`src/rtl/mem_pkg.sv`:
```
// Shared definitions for the TDM memory controller and its per-core port adapters.
// Holds bus widths, slot geometry and the adapter state encoding.
package mem_pkg;

    localparam int unsigned ADDR_W  = 12;
    localparam int unsigned DATA_W  = 16;
    localparam int unsigned SLOT_W  = 3;
    localparam int unsigned N_SLOTS = 8;
    localparam int unsigned CNT_W   = 4;

    localparam logic [1:0] S_IDLE      = 2'd0;
    localparam logic [1:0] S_WAIT_SLOT = 2'd1;
    localparam logic [1:0] S_RD_WAIT   = 2'd2;
    localparam logic [1:0] S_DONE      = 2'd3;

    typedef enum logic [1:0] {
        StIdle     = S_IDLE,
        StWaitSlot = S_WAIT_SLOT,
        StRdWait   = S_RD_WAIT,
        StDone     = S_DONE
    } adapter_state_e;

endpackage

```
`src/rtl/mem_port_adapter.sv`:
```
// Core-side adapter for one slot of the 8-slot TDM memory controller.
// Holds a single core request on the controller port until its slot comes round.
module mem_port_adapter
    import mem_pkg::*;
#(
    parameter int unsigned SLOT_ID = 0,
    parameter int unsigned RD_WAIT = 8
) (
    input  logic              clk16,
    input  logic              rst_n,
    // core side
    input  logic              req_i,
    input  logic              we_i,
    input  logic [ADDR_W-1:0] addr_i,
    input  logic [DATA_W-1:0] wdata_i,
    output logic              busy_o,
    output logic              done_o,
    output logic [DATA_W-1:0] rdata_o,
    // controller side
    input  logic [SLOT_W-1:0] slot_phase,
    output logic [ADDR_W-1:0] addr_,
    output logic              we_,
    output logic [DATA_W-1:0] dataIN_,
    input  logic [DATA_W-1:0] dataOUT_
);

    if (SLOT_ID >= N_SLOTS) begin : gen_bad_slot_id
        $error("mem_port_adapter: SLOT_ID must be 0..7");
    end
    if (RD_WAIT == 0 || RD_WAIT >= (1 << CNT_W)) begin : gen_bad_rd_wait
        $error("mem_port_adapter: RD_WAIT must be 1..15");
    end

    localparam logic [SLOT_W-1:0] SlotIdL  = SLOT_W'(SLOT_ID);
    localparam logic [CNT_W-1:0]  RdWaitM1 = CNT_W'(RD_WAIT - 1);

    adapter_state_e    state_q, state_d;
    logic [ADDR_W-1:0] addr_q, addr_d;
    logic              we_q, we_d;
    logic [DATA_W-1:0] din_q, din_d;
    logic [DATA_W-1:0] rdata_q, rdata_d;
    logic [CNT_W-1:0]  cnt_q, cnt_d;
    logic              slot_hit;

    assign slot_hit = (slot_phase == SlotIdL);

    always_comb begin
        state_d = state_q;
        addr_d  = addr_q;
        we_d    = we_q;
        din_d   = din_q;
        rdata_d = rdata_q;
        cnt_d   = cnt_q;
        unique case (state_q)
            StIdle: begin
                if (req_i) begin
                    addr_d  = addr_i;
                    we_d    = we_i;
                    din_d   = wdata_i;
                    state_d = StWaitSlot;
                end
            end
            // Only reachable one edge after the latch, so a latch on our own
            // slot edge waits a full round before issuing.
            StWaitSlot: begin
                if (slot_hit) begin
                    if (we_q) begin
                        we_d    = 1'b0;
                        state_d = StDone;
                    end else begin
                        cnt_d   = RdWaitM1;
                        state_d = StRdWait;
                    end
                end
            end
            StRdWait: begin
                if (cnt_q == '0) begin
                    rdata_d = dataOUT_;
                    state_d = StDone;
                end else begin
                    cnt_d = cnt_q - CNT_W'(1);
                end
            end
            StDone: begin
                state_d = StIdle;
            end
            default: begin
                state_d = StIdle;
            end
        endcase
    end

    always_ff @(posedge clk16 or negedge rst_n) begin
        if (!rst_n) begin
            state_q <= StIdle;
            addr_q  <= '0;
            we_q    <= 1'b0;
            din_q   <= '0;
            rdata_q <= '0;
            cnt_q   <= '0;
        end else begin
            state_q <= state_d;
            addr_q  <= addr_d;
            we_q    <= we_d;
            din_q   <= din_d;
            rdata_q <= rdata_d;
            cnt_q   <= cnt_d;
        end
    end

    // Status outputs are decoded straight from the state register.
    assign busy_o  = (state_q == StWaitSlot) || (state_q == StRdWait);
    assign done_o  = (state_q == StDone);
    assign rdata_o = rdata_q;
    assign addr_   = addr_q;
    assign we_     = we_q;
    assign dataIN_ = din_q;

endmodule

```
`config.mk`:
```
export PLATFORM = asap7
export DESIGN_NAME = mem_port_adapter
export DESIGN_NICKNAME = d
export VERILOG_FILES = /design/src/rtl/mem_pkg.sv /design/src/rtl/mem_port_adapter.sv
export SDC_FILE = /design/constraint.sdc
export NUM_CORES = 1
export LEC_CHECK = 0
export BUFFER_PORTS_ARGS = -buffer_cell BUFx4_ASAP7_75t_R
export CORE_UTILIZATION = 30
export CORNER = TC
export CTS_CLUSTER_SIZE = 30
export DETAILED_ROUTE_END_ITERATION = 12
export PLACE_DENSITY = 0.52
export SLEW_MARGIN = 5
export SYNTH_ARGS = -nofsm -noshare
export SYNTH_HDL_FRONTEND = slang
export SYNTH_SLANG_ARGS = --single-unit
```
`constraint.sdc`:
```
# times in ps, capacitances in fF
create_clock -name clk16 -period 270 [get_ports clk16]
set_input_delay 54 -clock clk16 [delete_from_list [all_inputs] [get_ports clk16]]
set_output_delay 54 -clock clk16 [all_outputs]
set_load 2 [all_outputs]
```
==> reports/metrics.yaml, run 1 <==
status: "finished, final reports clean"
portBuffers: 97
die_w_microns: 12.76
place_inst: 448
cts_root_buf: "BUFx4"
drc: 0
die_area_sq_um: 162.9
grt_pass1_vias: 2549
drive_above_1_share_pct: 35.51
critPathKind: "flip-flop to output port"
yosysTopAreaCell: "DFFASRHQNx1"
min_path_type: "input port to asynchronous set/reset pin"
dpl.hpwl_microns: 547.4
cts_tree: "done"
maxSlewHeadroom_pct: 59.38
synth_most_common_cell: "DFFASRHQNx1"
drtPass1Iterations: 3
drt_wl_total_microns: 768
crit_path_end_kind: "output port"
gp_congestion: 0.5014
nets: 433
grt_use_total_pct: 5.817
yosys_warnings: 1
first_iter_violations: 41
vias_per_cell: 5.642
yosysTopAreaCellShare_pct: 55.62
wl_per_cell_microns: 1.666
rsz0062_at_grt: "no"
avgSynthCellArea_sq_um: 0.1492
wl_m3_microns: 343
syn-cell-area_sq_um: 34.76
antenna_cells: 0
wl_m2_microns: 299
layoutNonFillerInstCount: 461
ctsHoldBuffers: 0
synth_area_leaders: "DFFASRHQNx1 (56%), AO21x1 (8.6%), NOR2x1 (7.8%)"
grt_max_degree: 59
area_growth_pct: 42.83
nFillCells: 581
clockBufferDepth: 2
die_h_microns: 12.76
power.density_nw_per_um2: 18270
clk_pin_slew_ps: 28
slew_viol_final: 0
clkSinkCount: 51
ys.flop_type: "DFFASRHQNx1"
worstSkewPairLatency_ps: 59
period_minus_slack_ps: 258.1
whs_ps: 11.97
crit_chain: "BUFx6f, XOR2x2, BUFx4f"
grt_pass1_wl_microns: 1222
slowest_stage: "DFFASRHQNx1"
synth_commonest_cells: "DFFASRHQNx1 (51), INVx1 (49), AO21x1 (34), NOR2x1 (31), AND5x1 (16)"
initial_core_util_pct: 30.87
coreArea_sq_um: 112.6
skew_ps: 4.298
io_pins: 98
ys_types: 31
ys_async_sr_fraction_pct: 100.0
worstPathArrival_ps: 204
htree_levels: 2
final_antenna_net_count: 0
seq_area_frac_synth_pct: 55.62
power_uw: 907.1
vias: 2601
crit_path_start_kind: "flip-flop"
reg2reg_depth: 5
required_ps: 216
wl_m4_microns: 53
peakVddDrop_v: 0.007175
finalHoldViolations: 0
grt_overflow: 0
final.period_utilization_pct: 95.59
synth_cells: 233
top_layer: "M5"
row_count: 39
max-cap-violations: 0
p_leak_nw: 37.64
slowest_delay_ps: 68
fmax_mhz: 3875
critPathMaxFanout: 4
numCtsBuffers: 5
setup_viol: 0
setup_tns_ps: 0
tightestPinTransition_ps: 130.0
ys_ff_latch: 51
## worst max-delay path, delay by kind of cell (launching register included)
family | cells | cell delay (ps)
buffers and inverters | 2 | 43
flip-flops | 1 | 68
XOR/XNOR | 1 | 34
## placed cells by master (no fill, tap or decap), types with 3 or more instances in the layout
| cell type | count |
|---|---|
| TIEHIx1 | 51 |
| AO21x1 | 34 |
| INVx1 | 49 |
| OR4x1 | 3 |
| DFFASRHQNx1 | 51 |
| AND5x1 | 16 |
| BUFx4 | 101 |
| AO21x2 | 10 |
| OAI21x1 | 3 |
| BUFx3 | 6 |
| NOR2x1 | 31 |
## state kept, by name (all words and copies together) (netlist names)
| signal | flops |
|---|---|
| dataIN_ | 16 |
| cnt_q | 4 |
| we_ | 1 |
| state_q | 2 |
| addr_ | 12 |
| rdata_o | 16 |
## report_power, final
group	internal [mW]	switching, mW	leakage, nW
logic	0.235	0.184	28.2
registers	0.297	0.0598	8.23
clock network	0.0603	0.0710	1.18
total	0.592	0.315	37.6
## cell families (layout without fill, tap and decap cells)
kind of cell,Yosys count,after routing,share of synthesized area [%]
AND/OR/NAND/NOR,59,59,16.90
XOR/XNOR,1,1,0.4614
buffers and inverters,65,165,10.82
AO/OA/AOI/OAI,56,56,16.07
other,1,51,0.1258
flip-flops,51,51,55.62
## metrics by stage
step                setup WS [ps]  util (%)  area, sq um
floorplan                   57.16         -        36.95
global placement            23.68     42.86        48.26
detailed placement          22.17     42.86        48.26
CTS                         4.351     44.00        49.54
global route                4.394     44.09        49.64
finish                      11.92     44.09        49.64
## layout make-up
type,instances,area (sq um),area share [%]
clock inverter,1,0.08748,0.1762
multi-input combinational,116,11.62,23.41
sequential,51,19.33,38.94
tap,78,2.274,4.581
timing repair buffer,107,11.01,22.17
tie,51,2.231,4.493
inverter,50,2.231,4.493
clock buffer,7,0.8602,1.733
## metal layers
| metal | global-route usage, % | vias up |
|---|---|---|
| M3 | 10.83 | 161 |
| M6 | 0 | 0 |
| M1 | - | 1003 |
| M5 | 3.436 | 0 |
| M2 | 12.85 | 1360 |
| M4 | 1.725 | 77 |
| M7 | 0 | - |
## final timing paths
path                                  from          to  slack (ps)
worst max-delay path            state_q[0]      busy_o          12
worst min-delay path                 rst_n  rdata_o[3]          12
worst max register to register  state_q[0]         we_          16
worst min register to register    cnt_q[2]    cnt_q[2]          68
max in group asynchronous            rst_n  dataIN_[1]         222
min in group clk16               addr_i[1]    addr_[1]          18
## repair_timing
action,CTS,global route
gates cloned,1,0
setup endpoints to repair,1,1
gates resized for setup,0,1
setup buffers,3,1
pin swaps,0,0
(Power assumes the default switching activity.)
==> inputs of run 2 (changes only) <==
--- a/config.mk
+++ b/config.mk
@@ -11,6 +11,7 @@
 export CTS_CLUSTER_SIZE = 30
 export DETAILED_ROUTE_END_ITERATION = 12
 export PLACE_DENSITY = 0.52
+export RECOVER_POWER = 100
 export SLEW_MARGIN = 5
 export SYNTH_ARGS = -nofsm -noshare
 export SYNTH_HDL_FRONTEND = slang
==> run 2 against run 1 <==
Net effect:
- clock-buffer cell count stayed put
- maximum frequency down 1.6%
- highest routed layer unchanged
- final cell count did not move
- total power barely moved
- global-route usage unchanged
- sequential cell count unchanged
- sequential power about the same
- critical path type is now flip-flop to flip-flop
- sequential share of layout area hardly changed
- non-clock buffer count did not move
- first-iteration DRC count decreased by 27%
- critical endpoint is now we_
==> reports/metrics.yaml, run 2 (synthesis results as in run 1) <==
status: "finished, final reports clean"
peakVddDrop_v: 0.007176  # about the same
min_path_type: "input port to flip-flop"
initial_core_util_pct: 30.87  # unchanged
portBuffers: 97  # unchanged
row_count: 39  # unchanged
finalHoldViolations: 0  # unchanged
required_ps: 314  # +98 ps
drtPass1Iterations: 2  # -1
antenna_cells: 0  # unchanged
slowest_delay_ps: 66  # -2 ps
cts_root_buf: "BUFx4"
io_pins: 98  # unchanged
grt_pass1_vias: 2549  # unchanged
grt_overflow: 0  # unchanged
worstPathArrival_ps: 306  # +102 ps
path_buf_inv: 3  # +1
die_h_microns: 12.76  # unchanged
crit_path_end_kind: "flip-flop"
r2r-start: "state_q[0]"
drive_above_1_share_pct: 35.51  # unchanged
die_w_microns: 12.76  # unchanged
slew_viol_final: 0  # unchanged
wl_m3_microns: 342  # -0.29%
cp.depth: 5  # +2
layout_common_cells: "BUFx4 (100), DFFASRHQNx1 (51), TIEHIx1 (51)"
grt_use_total_pct: 5.817  # unchanged
die_area_sq_um: 162.9  # unchanged
drt_wl_total_microns: 768  # unchanged
clockBufferDepth: 2  # unchanged
grt_pass1_wl_microns: 1222  # unchanged
wl_m4_microns: 51  # -3.8%
whs_ps: 18.44  # +6.468 ps
grt_max_degree: 59  # unchanged
nFillCells: 579  # -0.34%
place_area_sq_um: 48.26  # unchanged
first_iter_violations: 30  # -27%
critPathKind: "flip-flop to flip-flop"
critPathMaxFanout: 58  # +54
dpl.hpwl_microns: 547.4  # unchanged
htree_levels: 2  # unchanged
cts_tree: "done"
power.density_nw_per_um2: 18270  # about the same
whs_path_depth: 2
final_common_cell: "BUFx4"
maxSlewHeadroom_pct: 28.66  # -31 points
final_antenna_net_count: 0  # unchanged
numCtsBuffers: 5  # unchanged
r2r_end: "we_"
power_uw: 906.2  # about the same
rsz0062_at_grt: "no"
reg2reg_depth: 5  # unchanged
crit_chain: "BUFx6f, BUFx2, AND3x2, BUFx10, AO22x1"
vias: 2602  # +0.038%
drc: 0  # unchanged
final.period_utilization_pct: 97.09  # +1.5 points
hold_start: "addr_i[1]"
p_leak_nw: 37.55  # -0.24%
coreArea_sq_um: 112.6  # unchanged
clkSinkCount: 51  # unchanged
r2r_slack_ps: 8  # -8 ps
setup_viol: 0  # unchanged
hold-path-endpoint: "addr_[1]"
area_growth_pct: 42.70  # about the same
design_area_sq_um: 49.60  # about the same
slowest_stage: "DFFASRHQNx1"
fmax_mhz: 3815  # -1.6%
wl_per_cell_microns: 1.666  # unchanged
setup_tns_ps: 0  # unchanged
period_minus_slack_ps: 262.1  # +4.064 ps
clk_pin_slew_ps: 29  # about the same
nets: 433  # unchanged
wl_m2_microns: 301  # +0.67%
tightestPinTransition_ps: 228.3  # +98.29 ps
max-cap-violations: 0  # unchanged
crit_path_start_kind: "flip-flop"
gp_congestion: 0.5014  # unchanged
vias_per_cell: 5.644  # about the same
path_delay_family: "buffers and inverters"
worstSkewPairLatency_ps: 59  # about the same
skew_ps: 4.413  # +0.1145 ps
-- run 2: cell types whose count changed in the layout (fill, tap and decap cells not counted) --
cell / delta
BUFx3: -1
BUFx2: +2
BUFx4: -1
-- run 2: worst reg2reg max path: stages (launching register included) --
cell	delay, ps
DFFASRHQNx1	66
BUFx6f	23
BUFx2	30
AND3x2	35
BUFx10	34
AO22x1	60
-- run 2: timing repair --
| action | CTS | global route |
|---|---|---|
| pin swaps | 0 | 0 |
| endpoints found under the hold margin | 0 | 0 |
| hold buffers | 0 | 0 |
| resized for setup | 0 | 1 |
| setup buffers | 3 | 1 |
| endpoints found under the setup margin | 1 | 1 |
| cloned | 1 | 0 |
-- run 2: area by class of cell --
| type | count | area, sq um | area share, % |
|---|---|---|---|
| flip-flops and latches | 51 | 19.33 | 38.98 |
| multi-input cells | 116 | 11.62 | 23.43 |
| repair buffers | 107 | 10.96 | 22.10 |
| well taps | 78 | 2.274 | 4.586 |
| inverters | 50 | 2.231 | 4.497 |
| tie cells | 51 | 2.231 | 4.497 |
| clock buffers | 7 | 0.8602 | 1.734 |
| clock inverters | 1 | 0.08748 | 0.1764 |
-- run 2: routing by layer --
| metal | part of all wire, % | track usage, % |
|---|---|---|
| M4 | 6.6 | 1.725 |
| M3 | 45 | 10.83 |
| M7 | 0 | 0 |
| M2 | 39 | 12.85 |
| M5 | 9.2 | 3.436 |
| M6 | 0 | 0 |
-- run 2: where the power goes --
group	internal [mW]	leakage (nW)	switching, mW
logic	0.234	28.2	0.184
clock network	0.0603	1.18	0.0706
registers	0.297	8.23	0.0598
total	0.592	37.6	0.315
-- run 2: metrics by stage --
stage | setup WS (ps) | utilization, % | instances
5_1_grt | 2.865 | 44.06 | 461
2_1_floorplan | 57.16 | - | 283
3_3_place_gp | 23.68 | 42.86 | 448
3_5_place_dp | 22.17 | 42.86 | 448
6_report | 7.855 | 44.06 | 461
4_1_cts | 4.351 | 44.00 | 460
-- run 2: worst max-delay path by stage --
stage | startpoint | endpoint
2_1_floorplan | cnt_q[0] | rdata_o[12]
3_3_place_gp | state_q[1] | cnt_q[2]
3_5_place_dp | state_q[1] | cnt_q[2]
4_1_cts | state_q[1] | busy_o
5_1_grt | state_q[0] | we_
6_report | state_q[0] | we_
==> inputs of run 3 (changes only) <==
--- a/config.mk
+++ b/config.mk
@@ -6,11 +6,11 @@
 export NUM_CORES = 1
 export LEC_CHECK = 0
 export BUFFER_PORTS_ARGS = -buffer_cell BUFx4_ASAP7_75t_R
-export CORE_UTILIZATION = 30
+export CORE_UTILIZATION = 29
 export CORNER = TC
 export CTS_CLUSTER_SIZE = 30
 export DETAILED_ROUTE_END_ITERATION = 12
-export PLACE_DENSITY = 0.52
+export PLACE_DENSITY = 0.5
 export RECOVER_POWER = 100
 export SLEW_MARGIN = 5
 export SYNTH_ARGS = -nofsm -noshare
==> run 3 against run 2 <==
Net effect:
- core utilization shrank 1.7 points
- critical endpoint is now busy_o
- maximum frequency grew 0.23%
- routed wire length grew 1.4%
- total power grew 0.14%
- global-route usage shrank 0.099 points
- first-iteration DRC count grew 110%
- clock-buffer cell count grew 1
- clock skew shrank 0.55 ps
- die area grew 2.9%
- clock power is essentially flat
==> reports/metrics.yaml, run 3 (synthesis results as in run 1) <==
drtPass1Iterations: 3  # +1
p_comb_share_pct: 46.3  # about the same
vias: 2627  # +0.96%
final_common_cell: "BUFx4"
drive_above_1_share_pct: 36.18  # +0.67 points
p_leak_nw: 37.96  # +1.1%
cts_root_buf: "BUFx4"
grt_use_total_pct: 5.717  # -0.099 points
rsz0062_at_grt: "no"
max-cap-violations: 0  # unchanged
first_iter_violations: 62  # +110%
area_growth_pct: 43.66
switching_power_uw: 310.9  # -1.1%
tightestPinTransition_ps: 231.4  # +3.117 ps
portBuffers: 97  # unchanged
required_ps: 216  # -98 ps
clkSinkCount: 51  # unchanged
die_area_sq_um: 167.6  # +2.9%
min_path_type: "input port to flip-flop"
drc: 0  # unchanged
intPower_uw: 596.6  # +0.83%
setup_tns_ps: 0  # unchanged
dpl.hpwl_microns: 556.2  # +1.6%
whs_ps: 19.30  # +0.8656 ps
numCtsBuffers: 5  # unchanged
crit_path_start_kind: "flip-flop"
clk_pin_slew_ps: 28  # -2 ps
slew_viol_final: 0  # unchanged
skew_ps: 3.865  # -0.5474 ps
power.density_nw_per_um2: 18170  # -0.53%
final_antenna_net_count: 0  # unchanged
vias_per_cell: 5.625  # -0.34%
r2r_slack_ps: 13  # +5 ps
crit_path_end_kind: "output port"
pwr-share-seq_pct: 39.3  # about the same
final.period_utilization_pct: 96.86  # -0.23 points
swShare_pct: 34.26  # -0.45 points
period_minus_slack_ps: 261.5  # -0.6137 ps
worstSkewPairLatency_ps: 58  # about the same
nFillCells: 627  # +8.3%
grt_max_degree: 59  # unchanged
maxSlewHeadroom_pct: 27.69  # -0.97 points
die_w_microns: 12.95  # +1.4%
coreArea_sq_um: 117.8  # +4.6%
grt_overflow: 0  # unchanged
fmax_mhz: 3824  # +0.23%
setup_viol: 0  # unchanged
gp_congestion: 0.4976  # -0.76%
io_pins: 98  # unchanged
grt_pass1_wl_microns: 1221  # about the same
critPathKind: "flip-flop to output port"
critPathMaxFanout: 3  # -95%
layout_common_cells: "BUFx4 (101), DFFASRHQNx1 (51), TIEHIx1 (51)"
htree_levels: 2  # unchanged
grt_pass1_vias: 2519  # -1.2%
row_count: 40  # +2.6%
status: "finished, final reports clean"
ctsHoldBuffers: 0  # unchanged
cts_tree: "done"
initial_core_util_pct: 29.51  # -1.4 points
wl_per_cell_microns: 1.668  # +0.13%
nets: 437  # +0.92%
peakVddDrop_v: 0.008414  # +17%
power_frac_clock_pct: 14.4  # about the same
finalHoldViolations: 0  # unchanged
worstPathArrival_ps: 208  # -98 ps
clockBufferDepth: 2  # unchanged
die_h_microns: 12.95  # +1.4%
antenna_cells: 0  # unchanged
power_uw: 907.5  # +0.14%
drt_wl_total_microns: 779  # +1.4%
run 3: cell types whose count changed in the layout (fill, tap and decap cells not counted), sizes merged:
cell | before | now
INV | 51 | 50
BUF | 114 | 119
run 3: what timing repair did:
item                                    4_1_cts  5_1_grt
setup buffers                                 7        0
endpoints found under the setup margin        2        0
resized for setup                             2        0
run 3: worst max-delay path, stage by stage (launching register included):
cell         delay [ps]
DFFASRHQNx1          68
BUFx6f               25
XOR2x2               32
BUFx4                24
run 3: final timing paths:
kind | startpoint | endpoint | cells past startpoint
setup / recovery | state_q[0] | busy_o | 3
hold / removal | wdata_i[14] | dataIN_[14] | 2
setup reg to reg | state_q[1] | rdata_o[0] | 4
hold reg to reg | cnt_q[2] | cnt_q[2] | 1
max in group asynchronous | rst_n | dataIN_[3] | 1
min in group asynchronous | rst_n | rdata_o[6] | 1
run 3: power groups by stage:
stage,sequential (mW),clock (mW),combinational (mW)
global route,0.363,0.141,0.443
CTS,0.358,0.134,0.428
global placement,0.364,0,0.410
detailed placement,0.364,0,0.412
finish,0.357,0.130,0.420
floorplan,0.360,0,0.247
run 3: final cells by class:
| cell class | instances | area (sq um) | area share (%) |
|---|---|---|---|
| clock buffers | 8 | 0.9331 | 1.869 |
| inverters | 50 | 2.231 | 4.467 |
| multi-input cells | 116 | 11.62 | 23.27 |
| flip-flops and latches | 51 | 19.33 | 38.72 |
| well taps | 80 | 2.333 | 4.672 |
| tie cells | 51 | 2.231 | 4.467 |
| repair buffers | 111 | 11.26 | 22.54 |
run 3: metrics by stage:
stage / instance area (sq um) / instances / utilization [%] / setup slack [ps]
final: 49.94 / 467 / 42.39 / 8.469
after global routing: 49.94 / 467 / 42.39 / 1.000
after CTS: 50.02 / 467 / 42.46 / 6.815
after detailed placement: 48.35 / 451 / 41.04 / 29.60
after global placement: 48.35 / 451 / 41.04 / 32.35
after floorplan: 36.95 / 283 / - / 57.16
run 3: per-layer routing:
metal / GRT usage (%) / vias to the layer above / wire length [microns]
M1: - / 1011 / -
M2: 12.71 / 1401 / 304
M3: 10.18 / 140 / 340
M4: 2.106 / 75 / 57
M5: 3.510 / 0 / 77
M6: 0 / 0 / 0
M7: 0 / - / 0
